## config.mk

```make
export PLATFORM = asap7
export DESIGN_NAME = ch3_wave_sequencer
export DESIGN_NICKNAME = d
export VERILOG_FILES = /design/src/rtl/ch3_pkg.sv /design/src/rtl/ch3_freq_timer.sv /design/src/rtl/ch3_wave_sequencer.sv
export SDC_FILE = /design/constraint.sdc
export NUM_CORES = 1
export LEC_CHECK = 0
export BUFFER_PORTS_ARGS = -buffer_cell BUFx2_ASAP7_75t_R
export CORE_MARGIN = 1.5
export CORE_UTILIZATION = 33
export CORNER = BC
export DETAILED_ROUTE_END_ITERATION = 10
export MAX_ROUTING_LAYER = M5
export PLACE_DENSITY = 0.56
export SLEW_MARGIN = 20
export SYNTH_ARGS = -nofsm -noshare
export SYNTH_HDL_FRONTEND = slang
export SYNTH_HIERARCHICAL = 1
export SYNTH_MINIMUM_KEEP_SIZE = 0
export SYNTH_SLANG_ARGS = --single-unit
export TNS_END_PERCENT = 5
```

## constraint.sdc

```tcl
# times in ps, capacitances in fF
create_clock -name amuk_4mhz -period 340 [get_ports amuk_4mhz]
set_input_delay 34 -clock amuk_4mhz [delete_from_list [all_inputs] [get_ports amuk_4mhz]]
set_output_delay 34 -clock amuk_4mhz [all_outputs]
set_load 2 [all_outputs]
```

## src/rtl/ch3_pkg.sv

```systemverilog
// Shared widths and types for the channel-3 wave playback slice.
// Constants only: no logic, no latency, no backpressure.
// Imported by the frequency timer and the wave sequencer.
package ch3_pkg;

  localparam int TIMER_W = 11;
  localparam int POS_W   = 5;
  localparam int RAM_AW  = 4;
  localparam logic [TIMER_W-1:0] TIMER_MAX = 11'h7FF;

  typedef logic [POS_W-1:0] pos_t;

endpackage

```

## src/rtl/ch3_freq_timer.sv

```systemverilog
// Channel-3 prescaler plus 11-bit up-counting frequency timer; step pulses on wrap.
// Latency: step is combinational in the tick cycle where timer == 2047.
// Backpressure: none; freezes while run is low, load overrides everything else.
module ch3_freq_timer
  import ch3_pkg::*;
#(
  parameter int DIV = 2
) (
  input  logic               clk,
  input  logic               rst,
  input  logic               run,
  input  logic               load,
  input  logic [TIMER_W-1:0] load_val,
  input  logic [TIMER_W-1:0] freq,
  output logic               step
);

  localparam int PW = (DIV > 1) ? $clog2(DIV) : 1;
  localparam logic [PW-1:0] PRE_LAST = PW'(DIV - 1);

  logic [PW-1:0]      prescaler;
  logic [TIMER_W-1:0] timer;
  logic               tick;

  assign tick = run && (prescaler == PRE_LAST);
  assign step = tick && (timer == TIMER_MAX);

  // freq is only sampled at the wrap reload, so mid-period writes wait a period
  always_ff @(posedge clk or posedge rst) begin
    if (rst) begin
      prescaler <= '0;
      timer     <= '0;
    end else if (load) begin
      prescaler <= '0;
      timer     <= load_val;
    end else if (run) begin
      prescaler <= tick ? '0 : prescaler + 1'b1;
      if (tick) begin
        timer <= (timer == TIMER_MAX) ? freq : timer + 1'b1;
      end
    end
  end

endmodule

```

## src/rtl/ch3_wave_sequencer.sv

```systemverilog
// Channel-3 playback controller: sample position, wave RAM fetch/latch strobes, CPU arbitration.
// Latency: fetch one cycle after a step, sample_ld one cycle after the fetch; CPU path combinational.
// Backpressure: none; CPU is redirected in fetch cycles and blocked otherwise while playing.
module ch3_wave_sequencer
  import ch3_pkg::*;
#(
  parameter int DIV        = 2,
  parameter int TRIG_DELAY = 3
) (
  input  logic               amuk_4mhz,
  input  logic               apu_reset,
  input  logic               dac_en,
  input  logic               trigger,
  input  logic               len_stop,
  input  logic [TIMER_W-1:0] freq,
  input  logic [RAM_AW-1:0]  cpu_addr,
  input  logic               cpu_rd,
  input  logic               cpu_wr,
  output logic [RAM_AW-1:0]  ram_addr,
  output logic               ram_rd,
  output logic               ram_wr,
  output logic               sample_ld,
  output logic               nibble_sel,
  output logic               ch3_active,
  output logic               cpu_rd_ok
);

  logic stop;
  logic restart;
  logic step;
  logic fetch;
  pos_t pos;

  // a stop request in the same cycle as a trigger wins
  assign stop    = !dac_en || len_stop;
  assign restart = trigger && !stop;

  ch3_freq_timer #(
    .DIV (DIV)
  ) u_freq_timer (
    .clk      (amuk_4mhz),
    .rst      (apu_reset),
    .run      (ch3_active && !stop),
    .load     (restart),
    .load_val (freq - TIMER_W'(TRIG_DELAY)),
    .freq     (freq),
    .step     (step)
  );

  always_ff @(posedge amuk_4mhz or posedge apu_reset) begin
    if (apu_reset) begin
      ch3_active <= 1'b0;
      pos        <= '0;
      fetch      <= 1'b0;
      sample_ld  <= 1'b0;
    end else begin
      sample_ld <= fetch;
      if (stop) begin
        ch3_active <= 1'b0;
        fetch      <= 1'b0;
      end else if (trigger) begin
        ch3_active <= 1'b1;
        pos        <= '0;
        fetch      <= 1'b0;
      end else begin
        fetch <= step;
        if (step) begin
          pos <= pos + 1'b1;
        end
      end
    end
  end

  assign nibble_sel = pos[0];

  // CPU writes in the fetch cycle replace the playback read so the latch captures the written byte
  always_comb begin
    ram_addr  = '0;
    ram_rd    = 1'b0;
    ram_wr    = 1'b0;
    cpu_rd_ok = 1'b0;
    if (!apu_reset) begin
      if (!ch3_active) begin
        ram_addr  = cpu_addr;
        ram_wr    = cpu_wr;
        ram_rd    = cpu_rd && !cpu_wr;
        cpu_rd_ok = 1'b1;
      end else begin
        ram_addr = pos[POS_W-1:1];
        if (fetch) begin
          ram_wr    = cpu_wr;
          ram_rd    = !cpu_wr;
          cpu_rd_ok = 1'b1;
        end
      end
    end
  end

endmodule

```

==> impl_metrics.json, run 1 <==
{
  "layout-drive-gt1-share_pct": 34.2,
  "final_antenna_net_count": 0,
  "start_util_pct": 33.7,
  "postCtsResizedCells": 0,
  "drtPass1Iterations": 4,
  "routedWlPerCell_um": 1.59,
  "grt_max_degree": 22,
  "power_density_mw_per_mm2": 8070,
  "path_clk_slew_ps": 25,
  "fmaxAchievable_mhz": 3840,
  "wl_m3_um": 208,
  "status": "finished, final reports clean",
  "worstMarginPinSlew_ps": 74.9,
  "num_io_pins": 32,
  "cts_setup_buffers": 0,
  "finalSetupViolCount": 0,
  "ys_ff_latch": 20,
  "syn_to_final_growth_pct": 20.7,
  "ctsHoldBuffers": 0,
  "synthesis.area_sq_um": 22.4,
  "drc_errors": 0,
  "wl_m4_um": 25,
  "row_count": 30,
  "worstPathArrival_ps": 292,
  "io_buffers": 31,
  "start_kind": "register",
  "finalClockSkew_ps": 2.94,
  "dieArea_sq_um": 126,
  "dp.cells": 275,
  "worstHoldPathType": "input pin to asynchronous set/reset pin",
  "leakagePower_nw": 14.2,
  "coreArea_sq_um": 66.5,
  "final_hold_viol_count": 0,
  "ys_seq_area_share_pct": 33.9,
  "final_util_pct": 40.7,
  "grt_pass1_wl_um": 717,
  "cts_inserted_buffers": 3,
  "insertion_delay_ps": 34,
  "vias": 1687,
  "die_w_um": 11.2,
  "cp_slowest_cell": "DFFASRHQNx1",
  "stdcell_count": 279,
  "dpl.hpwl_um": 352,
  "worst-r2r-setup-slack_ps": 79,
  "die-height_um": 11.2,
  "clock-sinks": 20,
  "maxCapViolations": 0,
  "avgViaCountPerCell": 6.05,
  "cp_max_fo": 10,
  "avgSynthCellArea_sq_um": 0.130,
  "relSlewSlack_pct": 76.6,
  "wl_m2_um": 188,
  "synthDistinctLibCells": 33,
  "endpoint_kind": "register",
  "period_minus_slack_ps": 261,
  "htree_levels": 1,
  "routed_wl_um": 444,
  "tns_ps": 0,
  "critPathMaxStageDelay_ps": 65,
  "cts_buffer_depth": 2,
  "root_buffer": "BUFx2",
  "finalWeightedCongestion": 0.558,
  "tritoncts": "done",
  "drtIter0Drc": 30,
  "synthCells": 172,
  "grt_use_total_pct": 5.68,
  "antenna_cells": 0,
  "nets": 242,
  "finalPower_uw": 218,
  "slew_violations": 0,
  "required_ps": 371,
  "fin_crit_sh_pct": 76.7,
  "rsz0062_at_grt": "no",
  "yosys_warnings": 33,
  "grt_pass1_vias": 1500,
  "gr-total-overflow": 0,
  "irDropWorstVdd_mv": 2.76,
  "crit_type": "register to register",
  "worstPathCellList": "OR5x1, NOR3x1, AND3x1, INVx1, OR4x1, OA211x2, OR3x1"
}
==> registers in the layout, indices dropped and copies added (netlist names) <==
| signal | flops |
|---|---|
| pos | 5 |
| u_freq_timer/prescaler | 1 |
| sample_ld | 1 |
| fetch | 1 |
| ch3_active | 1 |
| u_freq_timer/timer | 11 |
==> cells by family after synthesis <==
| logic type | after synthesis | share of synthesized area (%) |
|---|---|---|
| and+or+nand+nor | 56 | 24.1 |
| AOI/OAI and AO/OA | 52 | 25.8 |
| buffers and inverters | 31 | 7.75 |
| DFF | 20 | 33.9 |
| xor gates and xnor gates | 11 | 8.07 |
| other | 2 | 0.391 |
==> synth_stat cells <==
master / count / area share [%]
AO21x1: 16 / 6.3
BUFx6f: 2 / 1.3
NOR2x1: 4 / 1.6
AO21x2: 1 / 0.46
XNOR2x1: 3 / 2.3
BUFx2: 6 / 2.0
AND2x2: 5 / 2.0
OR2x4: 2 / 1.0
OA21x2: 5 / 2.3
TIEHIx1: 2 / 0.39
OR3x2: 1 / 0.46
NOR3x1: 1 / 0.72
INVx1: 23 / 4.5
OR2x2: 4 / 1.6
AND3x1: 6 / 2.3
DFFASRHQNx1: 20 / 34
AO32x1: 5 / 2.6
AO22x1: 1 / 0.59
OR4x2: 2 / 1.0
OR4x1: 2 / 0.91
AND4x1: 2 / 0.91
AND5x1: 1 / 0.52
OAI21x1: 6 / 3.1
OA211x2: 8 / 4.2
XNOR2x2: 5 / 3.6
XOR2x2: 3 / 2.1
AOI21x1: 1 / 0.52
OR3x4: 2 / 1.2
OAI22x1: 2 / 1.3
AO221x1: 7 / 4.6
OR5x1: 4 / 2.1
OR3x1: 8 / 3.1
NAND2x1: 12 / 4.7
==> cell usage in the layout (no fill, tap or decap) <==
cell type    synthesis  final
AND2x2               5      5
AND3x1               6      6
AND4x1               2      2
AND5x1               1      1
AO21x1              16     16
AO21x2               1      1
AO221x1              7      7
AO22x1               1      1
AO32x1               5      5
AOI21x1              1      1
BUFx2                6     34
BUFx3                0      2
BUFx8                0      1
DFFASRHQNx1         20     20
INVx1               23     23
NAND2x1             12     12
NOR2x1               4      4
NOR3x1               1      1
OA211x2              8      8
OA21x2               5      5
OAI21x1              6      6
OAI22x1              2      2
OR2x2                4      4
OR2x4                2      2
OR3x1                8      8
OR3x2                1      1
OR3x4                2      2
OR4x1                2      2
OR4x2                2      2
OR5x1                4      4
TIEHIx1              2     20
XNOR2x1              3      3
XNOR2x2              5      5
XOR2x2               3      3
==> final cells by class <==
class	instances	area (sq um)
inverters	23	1.01
well taps	60	1.75
multi-input cells	119	13.0
tie cells	20	0.875
flip-flops and latches	20	7.58
repair buffers	33	2.43
clock buffers	4	0.394
fillers	390	39.5
==> through the flow <==
| stage | hold slack [ps] | setup WS, ps | instance area [sq um] |
|---|---|---|---|
| CTS | 11.0 | 80.8 | 27.0 |
| global placement | 32.9 | 87.2 | 26.6 |
| global route | 10.5 | 74.6 | 27.0 |
| finish | 10.7 | 79.4 | 27.0 |
| detailed placement | 32.9 | 84.5 | 26.6 |
| floorplan | 32.2 | 88.6 | 23.2 |
==> critical path, delay by kind of cell, from the launching register on <==
kind / cells / cell delay (ps)
buffers and inverters: 1 / 11
DFF: 1 / 65
AOI/OAI and AO/OA: 1 / 24
and+or+nand+nor: 5 / 156
==> per-layer routing <==
metal / vias to the layer above / track usage, % / part of all wire [%]
M1: 685 / - / -
M2: 908 / 10.1 / 42
M3: 72 / 8.53 / 47
M4: 22 / 1.35 / 5.6
M5: 0 / 1.29 / 4.7
M6: 0 / - / 0
M7: - / - / 0
==> final timing paths <==
kind	startpoint	to	cells after the start
worst max-delay path	u_freq_timer/timer[0]$_DFFE_PP0P_	pos[4]$_DFFE_PP0P_	7
worst min-delay path	apu_reset	sample_ld$_DFF_PP0_	2
worst max register to register	u_freq_timer/timer[0]$_DFFE_PP0P_	pos[4]$_DFFE_PP0P_	7
worst min register to register	fetch$_DFF_PP0_	sample_ld$_DFF_PP0_	1
max in group asynchronous	apu_reset	u_freq_timer/timer[3]$_DFFE_PP0P_	2
min in group amuk_4mhz	dac_en	fetch$_DFF_PP0_	2
==> where the power goes <==
part | internal (mW) | switching [mW]
logic | 0.0407 | 0.0314
clock network | 0.0252 | 0.0265
registers | 0.0762 | 0.0182
total | 0.142 | 0.0760
(Power assumes the default switching activity.)
==> run 2: changes to the inputs <==
--- a/config.mk
+++ b/config.mk
@@ -11,7 +11,7 @@
 export CORNER = BC
 export DETAILED_ROUTE_END_ITERATION = 10
 export MAX_ROUTING_LAYER = M5
-export PLACE_DENSITY = 0.56
+export PLACE_DENSITY = 0.57
 export SLEW_MARGIN = 20
 export SYNTH_ARGS = -nofsm -noshare
 export SYNTH_HDL_FRONTEND = slang
==> constraint.sdc (replaced) <==
# times in ps, capacitances in fF
create_clock -name amuk_4mhz -period 230 [get_ports amuk_4mhz]
set_input_delay 23 -clock amuk_4mhz [delete_from_list [all_inputs] [get_ports amuk_4mhz]]
set_output_delay 23 -clock amuk_4mhz [all_outputs]
set_load 2 [all_outputs]
==> run 2 against run 1 <==
Compared with the run above:
- total power grew 47%
- worst hold slack worse by 0.71 ps
- die area is the same
- global-route usage up 0.51 points
- clock power rose by 12%
- clock-buffer cell count shrank 1
- maximum frequency grew 23%
- combinational power grew 91%
- sequential cell count unchanged
- via count is 4.6% higher
- non-clock buffer count is 11 higher
- register-to-register slack got worse by 62 ps
==> impl_metrics.json, run 2 (synthesized netlist as in run 1, its figures left out) <==
{
  "drtIter0Drc": 38,
  "reg2reg_depth": 6,
  "rr_startpoint": "u_freq_timer/timer[4]$_DFFE_PP0P_",
  "critPathBufInv": 0,
  "tritoncts": "done",
  "root_buffer": "BUFx2",
  "io_buffers": 31,
  "irDropWorstVdd_mv": 2.31,
  "grt_max_degree": 21,
  "row_count": 30,
  "rsz0062_at_grt": "no",
  "crit_type": "register to register",
  "nets": 253,
  "largest_reg_flops": 11,
  "hold_depth": 3,
  "final_antenna_net_count": 0,
  "period_minus_slack_ps": 213,
  "final_hold_viol_count": 0,
  "worstMarginPinSlew_ps": 80.0,
  "critical-path-top-delay-family": "simple AND/OR/NAND/NOR gates",
  "postPlaceCellArea_sq_um": 27.6,
  "dpl.hpwl_um": 369,
  "cp_slowest_cell": "DFFASRHQNx1",
  "start_kind": "register",
  "leakagePower_nw": 15.3,
  "syn_to_final_growth_pct": 24.7,
  "fin_crit_sh_pct": 92.5,
  "finalInstanceArea_sq_um": 27.9,
  "required_ps": 252,
  "drtPass1Iterations": 3,
  "critPathMaxStageDelay_ps": 50,
  "worst-r2r-setup-slack_ps": 17,
  "relSlewSlack_pct": 75.0,
  "layout-drive-gt1-share_pct": 37.6,
  "routedWlPerCell_um": 1.62,
  "final_util_pct": 42.0,
  "antenna_cells": 0,
  "insertion_delay_ps": 34,
  "fin_hold_ws_ps": 10.0,
  "die_w_um": 11.2,
  "largestRegisters": "u_freq_timer/timer: 11 flops, pos: 5 flops",
  "power_density_mw_per_mm2": 11500,
  "drc_errors": 0,
  "grt_pass1_wl_um": 772,
  "finalClockSkew_ps": 2.73,
  "vias": 1765,
  "min_delay_worst_endpoint": "u_freq_timer/timer[0]$_DFFE_PP0P_",
  "top_register": "u_freq_timer/timer",
  "cp_max_fo": 5,
  "finalWeightedCongestion": 0.552,
  "status": "finished, final reports clean",
  "worstPathArrival_ps": 235,
  "avgViaCountPerCell": 6.11,
  "maxCapViolations": 0,
  "grt_pass1_vias": 1626,
  "path_clk_slew_ps": 25,
  "cts_setup_buffers": 0,
  "cts_buffer_depth": 2,
  "num_io_pins": 32,
  "worstPathCellList": "OR5x1, NOR3x1, AND3x4, AND4x1, AND4x1, OR3x1",
  "cts_inserted_buffers": 3,
  "endpoint_kind": "register",
  "regToRegEndpoint": "pos[4]$_DFFE_PP0P_",
  "dieArea_sq_um": 126,
  "final_cell_mix": "BUFx2 (35), INVx1 (23), DFFASRHQNx1 (20), TIEHIx1 (20), AO21x1 (16)",
  "grt_use_total_pct": 6.19,
  "fmaxAchievable_mhz": 4700,
  "path_common_cell": "AND4x1",
  "htree_levels": 1,
  "routed_wl_um": 469,
  "slew_violations": 0,
  "worstHoldPathType": "input pin to register",
  "coreArea_sq_um": 66.5,
  "die-height_um": 11.2,
  "clock-sinks": 20,
  "finalSetupViolCount": 0,
  "layout_commonest_cell": "BUFx2",
  "start_util_pct": 33.7,
  "gr-total-overflow": 0,
  "min-delay-start": "freq[0]",
  "finalPower_uw": 322
}
-- run 2: through the flow --
stage | TNS (ps) | worst slack, ps | std cells
final | 0 | 17.3 | 289
after global routing | 0 | 10.6 | 289
after CTS | 0 | 17.1 | 288
after detailed placement | 0 | 20.6 | 285
after global placement | 0 | 23.1 | 285
after floorplan | -16.7 | -9.53 | 190
-- run 2: per-layer routing --
metal	GRT usage, %	vias to the layer above	wire (um)
M6	-	0	0
M3	8.80	76	215
M5	1.89	0	25
M2	11.4	957	202
M4	1.16	28	25
M7	-	-	0
M1	-	704	-
-- run 2: timing repair --
action                                 4_1_cts  5_1_grt
hold buffers                                 0        1
endpoints found under the hold margin        0        1
gates resized for setup                      0        0
-- run 2: worst min-delay path, stage by stage --
cell	delay, ps
BUFx2	14
INVx1	6
AO22x1	15
-- run 2: where the power goes --
group          total (mW)  internal (mW)  leakage [nW]  switching (mW)
Sequential          0.125          0.113          2.12          0.0129
Clock              0.0578         0.0179         0.130          0.0399
Combinational       0.138         0.0739          13.0          0.0645
Total               0.322          0.204          15.3           0.117
-- run 2: worst max path at each step --
stage	start	to	slack, ps	depth (start not counted)
2_1_floorplan	u_freq_timer/timer[1]$_DFFE_PP0P_	pos[4]$_DFFE_PP0P_	-10	9
3_3_place_gp	u_freq_timer/timer[4]$_DFFE_PP0P_	pos[4]$_DFFE_PP0P_	23	6
3_5_place_dp	u_freq_timer/timer[4]$_DFFE_PP0P_	pos[4]$_DFFE_PP0P_	21	6
4_1_cts	u_freq_timer/timer[4]$_DFFE_PP0P_	pos[4]$_DFFE_PP0P_	17	6
5_1_grt	u_freq_timer/timer[4]$_DFFE_PP0P_	pos[4]$_DFFE_PP0P_	11	6
6_report	u_freq_timer/timer[4]$_DFFE_PP0P_	pos[4]$_DFFE_PP0P_	17	6
-- run 2: area by class of cell --
type,instances,area (sq um)
tie,20,0.875
multi-input combinational,119,13.1
clock buffer,3,0.219
inverter,23,1.01
timing repair buffer,44,3.38
sequential,20,7.58
tap,60,1.75
fill,391,38.6
==> run 3: changes to the inputs <==
--- a/config.mk
+++ b/config.mk
@@ -15,7 +15,5 @@
 export SLEW_MARGIN = 20
 export SYNTH_ARGS = -nofsm -noshare
 export SYNTH_HDL_FRONTEND = slang
-export SYNTH_HIERARCHICAL = 1
-export SYNTH_MINIMUM_KEEP_SIZE = 0
 export SYNTH_SLANG_ARGS = --single-unit
 export TNS_END_PERCENT = 5
==> run 3 against run 2 <==
Compared with the run above:
- sequential cell count unchanged
- synthesized cell count decreased by 2.3%
- combinational power increased by 7%
- total power increased by 15%
- maximum frequency increased by 3.9%
- critical path depth decreased by 2
- area after synthesis increased by 4.0%
- sequential power increased by 12%
- clock-buffer cell count increased by 1
- clock skew increased by 0.081 ps
- design area increased by 2.3%
- largest power group unchanged
==> impl_metrics.json, run 3 <==
{
  "nets": 246,
  "die_w_um": 11.4,
  "synthCells": 168,
  "cp-endpoint": "u_freq_timer.timer[6]$_DFFE_PP0P_",
  "largestRegisters": "u_freq_timer.timer: 11 flops, pos: 5 flops",
  "num_io_pins": 32,
  "slew_violations": 0,
  "postCtsResizedCells": 0,
  "final_cell_mix": "BUFx2 (34), INVx1 (21), DFFASRHQNx1 (20), TIEHIx1 (20)",
  "coreArea_sq_um": 67.8,
  "final_util_pct": 42.1,
  "drtIter0Drc": 70,
  "cts_setup_buffers": 0,
  "finalClockSkew_ps": 2.81,
  "ctsHoldBuffers": 0,
  "final_hold_viol_count": 0,
  "tns_ps": 0,
  "synth_area_leaders": "DFFASRHQNx1 (33%), OA211x2 (5.0%), XNOR2x2 (4.8%), INVx1 (3.9%), OR3x1 (3.8%)",
  "endpoint_kind": "register",
  "worst-r2r-setup-slack_ps": 25,
  "synthesis.area_sq_um": 23.3,
  "cp-startpoint": "u_freq_timer.timer[2]$_DFFE_PP0P_",
  "start_util_pct": 34.4,
  "yosys_warnings": 1,
  "synthTopCellsByCount": "INVx1 (21), DFFASRHQNx1 (20), OA211x2 (10), OR3x1 (10), NAND2x1 (8)",
  "insertion_delay_ps": 35,
  "wl_m3_um": 226,
  "worstHoldPathType": "input pin to register",
  "layout_commonest_cell": "BUFx2",
  "drc_errors": 0,
  "start_kind": "register",
  "die-height_um": 11.4,
  "ys_seq_area_share_pct": 32.5,
  "largest_reg_flops": 11,
  "antenna_cells": 0,
  "htree_levels": 1,
  "avgSynthCellArea_sq_um": 0.139,
  "required_ps": 253,
  "synth_top_flop_cell": "DFFASRHQNx1",
  "rr_startpoint": "u_freq_timer.timer[2]$_DFFE_PP0P_",
  "drtPass1Iterations": 3,
  "fmaxAchievable_mhz": 4880,
  "grt_max_degree": 21,
  "routed_wl_um": 500,
  "worstMarginPinSlew_ps": 74.2,
  "irDropWorstVdd_mv": 3.02,
  "cp_max_fo": 9,
  "worstPathArrival_ps": 228,
  "cts_inserted_buffers": 3,
  "fin_crit_sh_pct": 89.0,
  "root_buffer": "BUFx2",
  "row_count": 30,
  "period_minus_slack_ps": 205,
  "synth_most_common_cell": "INVx1",
  "top_register": "u_freq_timer.timer",
  "avgViaCountPerCell": 6.44,
  "grt_pass1_wl_um": 807,
  "status": "finished, final reports clean",
  "final_antenna_net_count": 0,
  "leakagePower_nw": 13.7,
  "grt_use_total_pct": 6.02,
  "grt_pass1_vias": 1655,
  "fillers": 379,
  "relSlewSlack_pct": 76.8,
  "finalWeightedCongestion": 0.541,
  "power_density_mw_per_mm2": 12900,
  "yosysTopAreaCell": "DFFASRHQNx1",
  "synthDistinctLibCells": 35,
  "fin_hold_ws_ps": 2.72,
  "synth_top_area_share_pct": 32.5,
  "layout-drive-gt1-share_pct": 37.2,
  "cts_buffer_depth": 2,
  "path_clk_slew_ps": 27,
  "dieArea_sq_um": 130,
  "reg2reg_depth": 4,
  "dpl.hpwl_um": 392,
  "regToRegEndpoint": "u_freq_timer.timer[6]$_DFFE_PP0P_",
  "wl_m2_um": 223,
  "io_buffers": 31,
  "vias": 1823,
  "clock-sinks": 20,
  "tritoncts": "done",
  "crit_type": "register to register",
  "synthArstFlopShare_pct": 100,
  "routedWlPerCell_um": 1.77,
  "wl_m4_um": 32,
  "gr-total-overflow": 0,
  "syn_to_final_growth_pct": 22.6,
  "ys_ff_latch": 20,
  "finalSetupViolCount": 0,
  "rsz0062_at_grt": "no",
  "maxCapViolations": 0
}
run 3: changes by cell type after synthesis, sizes merged, moves of 3 or more:
cell    delta
AOI21      +6
AOI211     +3
NAND2      -4
AO21      -11
run 3: area by class of cell:
type,instances,area (sq um),area share [%]
Tap cell,60,1.75,6.13
Sequential cell,20,7.58,26.5
Inverter,21,0.919,3.22
Clock buffer,4,0.394,1.38
Timing Repair Buffer,39,2.96,10.4
Multi-Input combinational cell,119,14.1,49.3
Tie cell,20,0.875,3.06
run 3: routing by layer:
layer | global-route usage [%] | share of wire [%]
M6 | - | 0
M3 | 8.34 | 45
M7 | - | 0
M4 | 1.17 | 6.4
M2 | 11.6 | 45
M5 | 1.54 | 3.6
run 3: power by group:
part | switching [mW] | total [mW] | internal [mW] | leakage, nW
clock network | 0.0430 | 0.0804 | 0.0374 | 0.283
logic | 0.0710 | 0.148 | 0.0771 | 11.2
registers | 0.0201 | 0.140 | 0.120 | 2.23
total | 0.134 | 0.369 | 0.234 | 13.7
run 3: per-stage QoR:
stage               std cells  worst slack, ps  power [mW]  area [sq um]
CTS                       283             27.4       0.371          28.6
detailed placement        279             30.0       0.291          28.2
global placement          279             32.9       0.291          28.2
global route              283             22.4       0.382          28.6
floorplan                 187             38.6       0.258          24.1
finish                    283             25.3       0.369          28.6
run 3: critical path: stages (launching register included):
cell	delay [ps]
DFFASRHQNx1	57
OR5x1	51
NOR3x1	35
AO221x1	28
OA211x2	19
run 3: worst min-delay path by stage:
stage                         start                                 to  slack (ps)  depth (start not counted)
global route                freq[7]  u_freq_timer.timer[7]$_DFFE_PP0P_           1                          3
finish                      freq[7]  u_freq_timer.timer[7]$_DFFE_PP0P_           3                          3
detailed placement  fetch$_DFF_PP0_                sample_ld$_DFF_PP0_          33                          1
global placement    fetch$_DFF_PP0_                sample_ld$_DFF_PP0_          34                          1
floorplan                   freq[5]  u_freq_timer.timer[5]$_DFFE_PP0P_          26                          2
CTS                         freq[7]  u_freq_timer.timer[7]$_DFFE_PP0P_           2                          3
run 3: logic make-up after synthesis:
group | synth area share [%]
AND/OR/NAND/NOR | 22.0
AO/OA/AOI/OAI | 32.3
XOR/XNOR | 6.20
other | 0.188
flip-flops | 32.5
buffers and inverters | 6.82
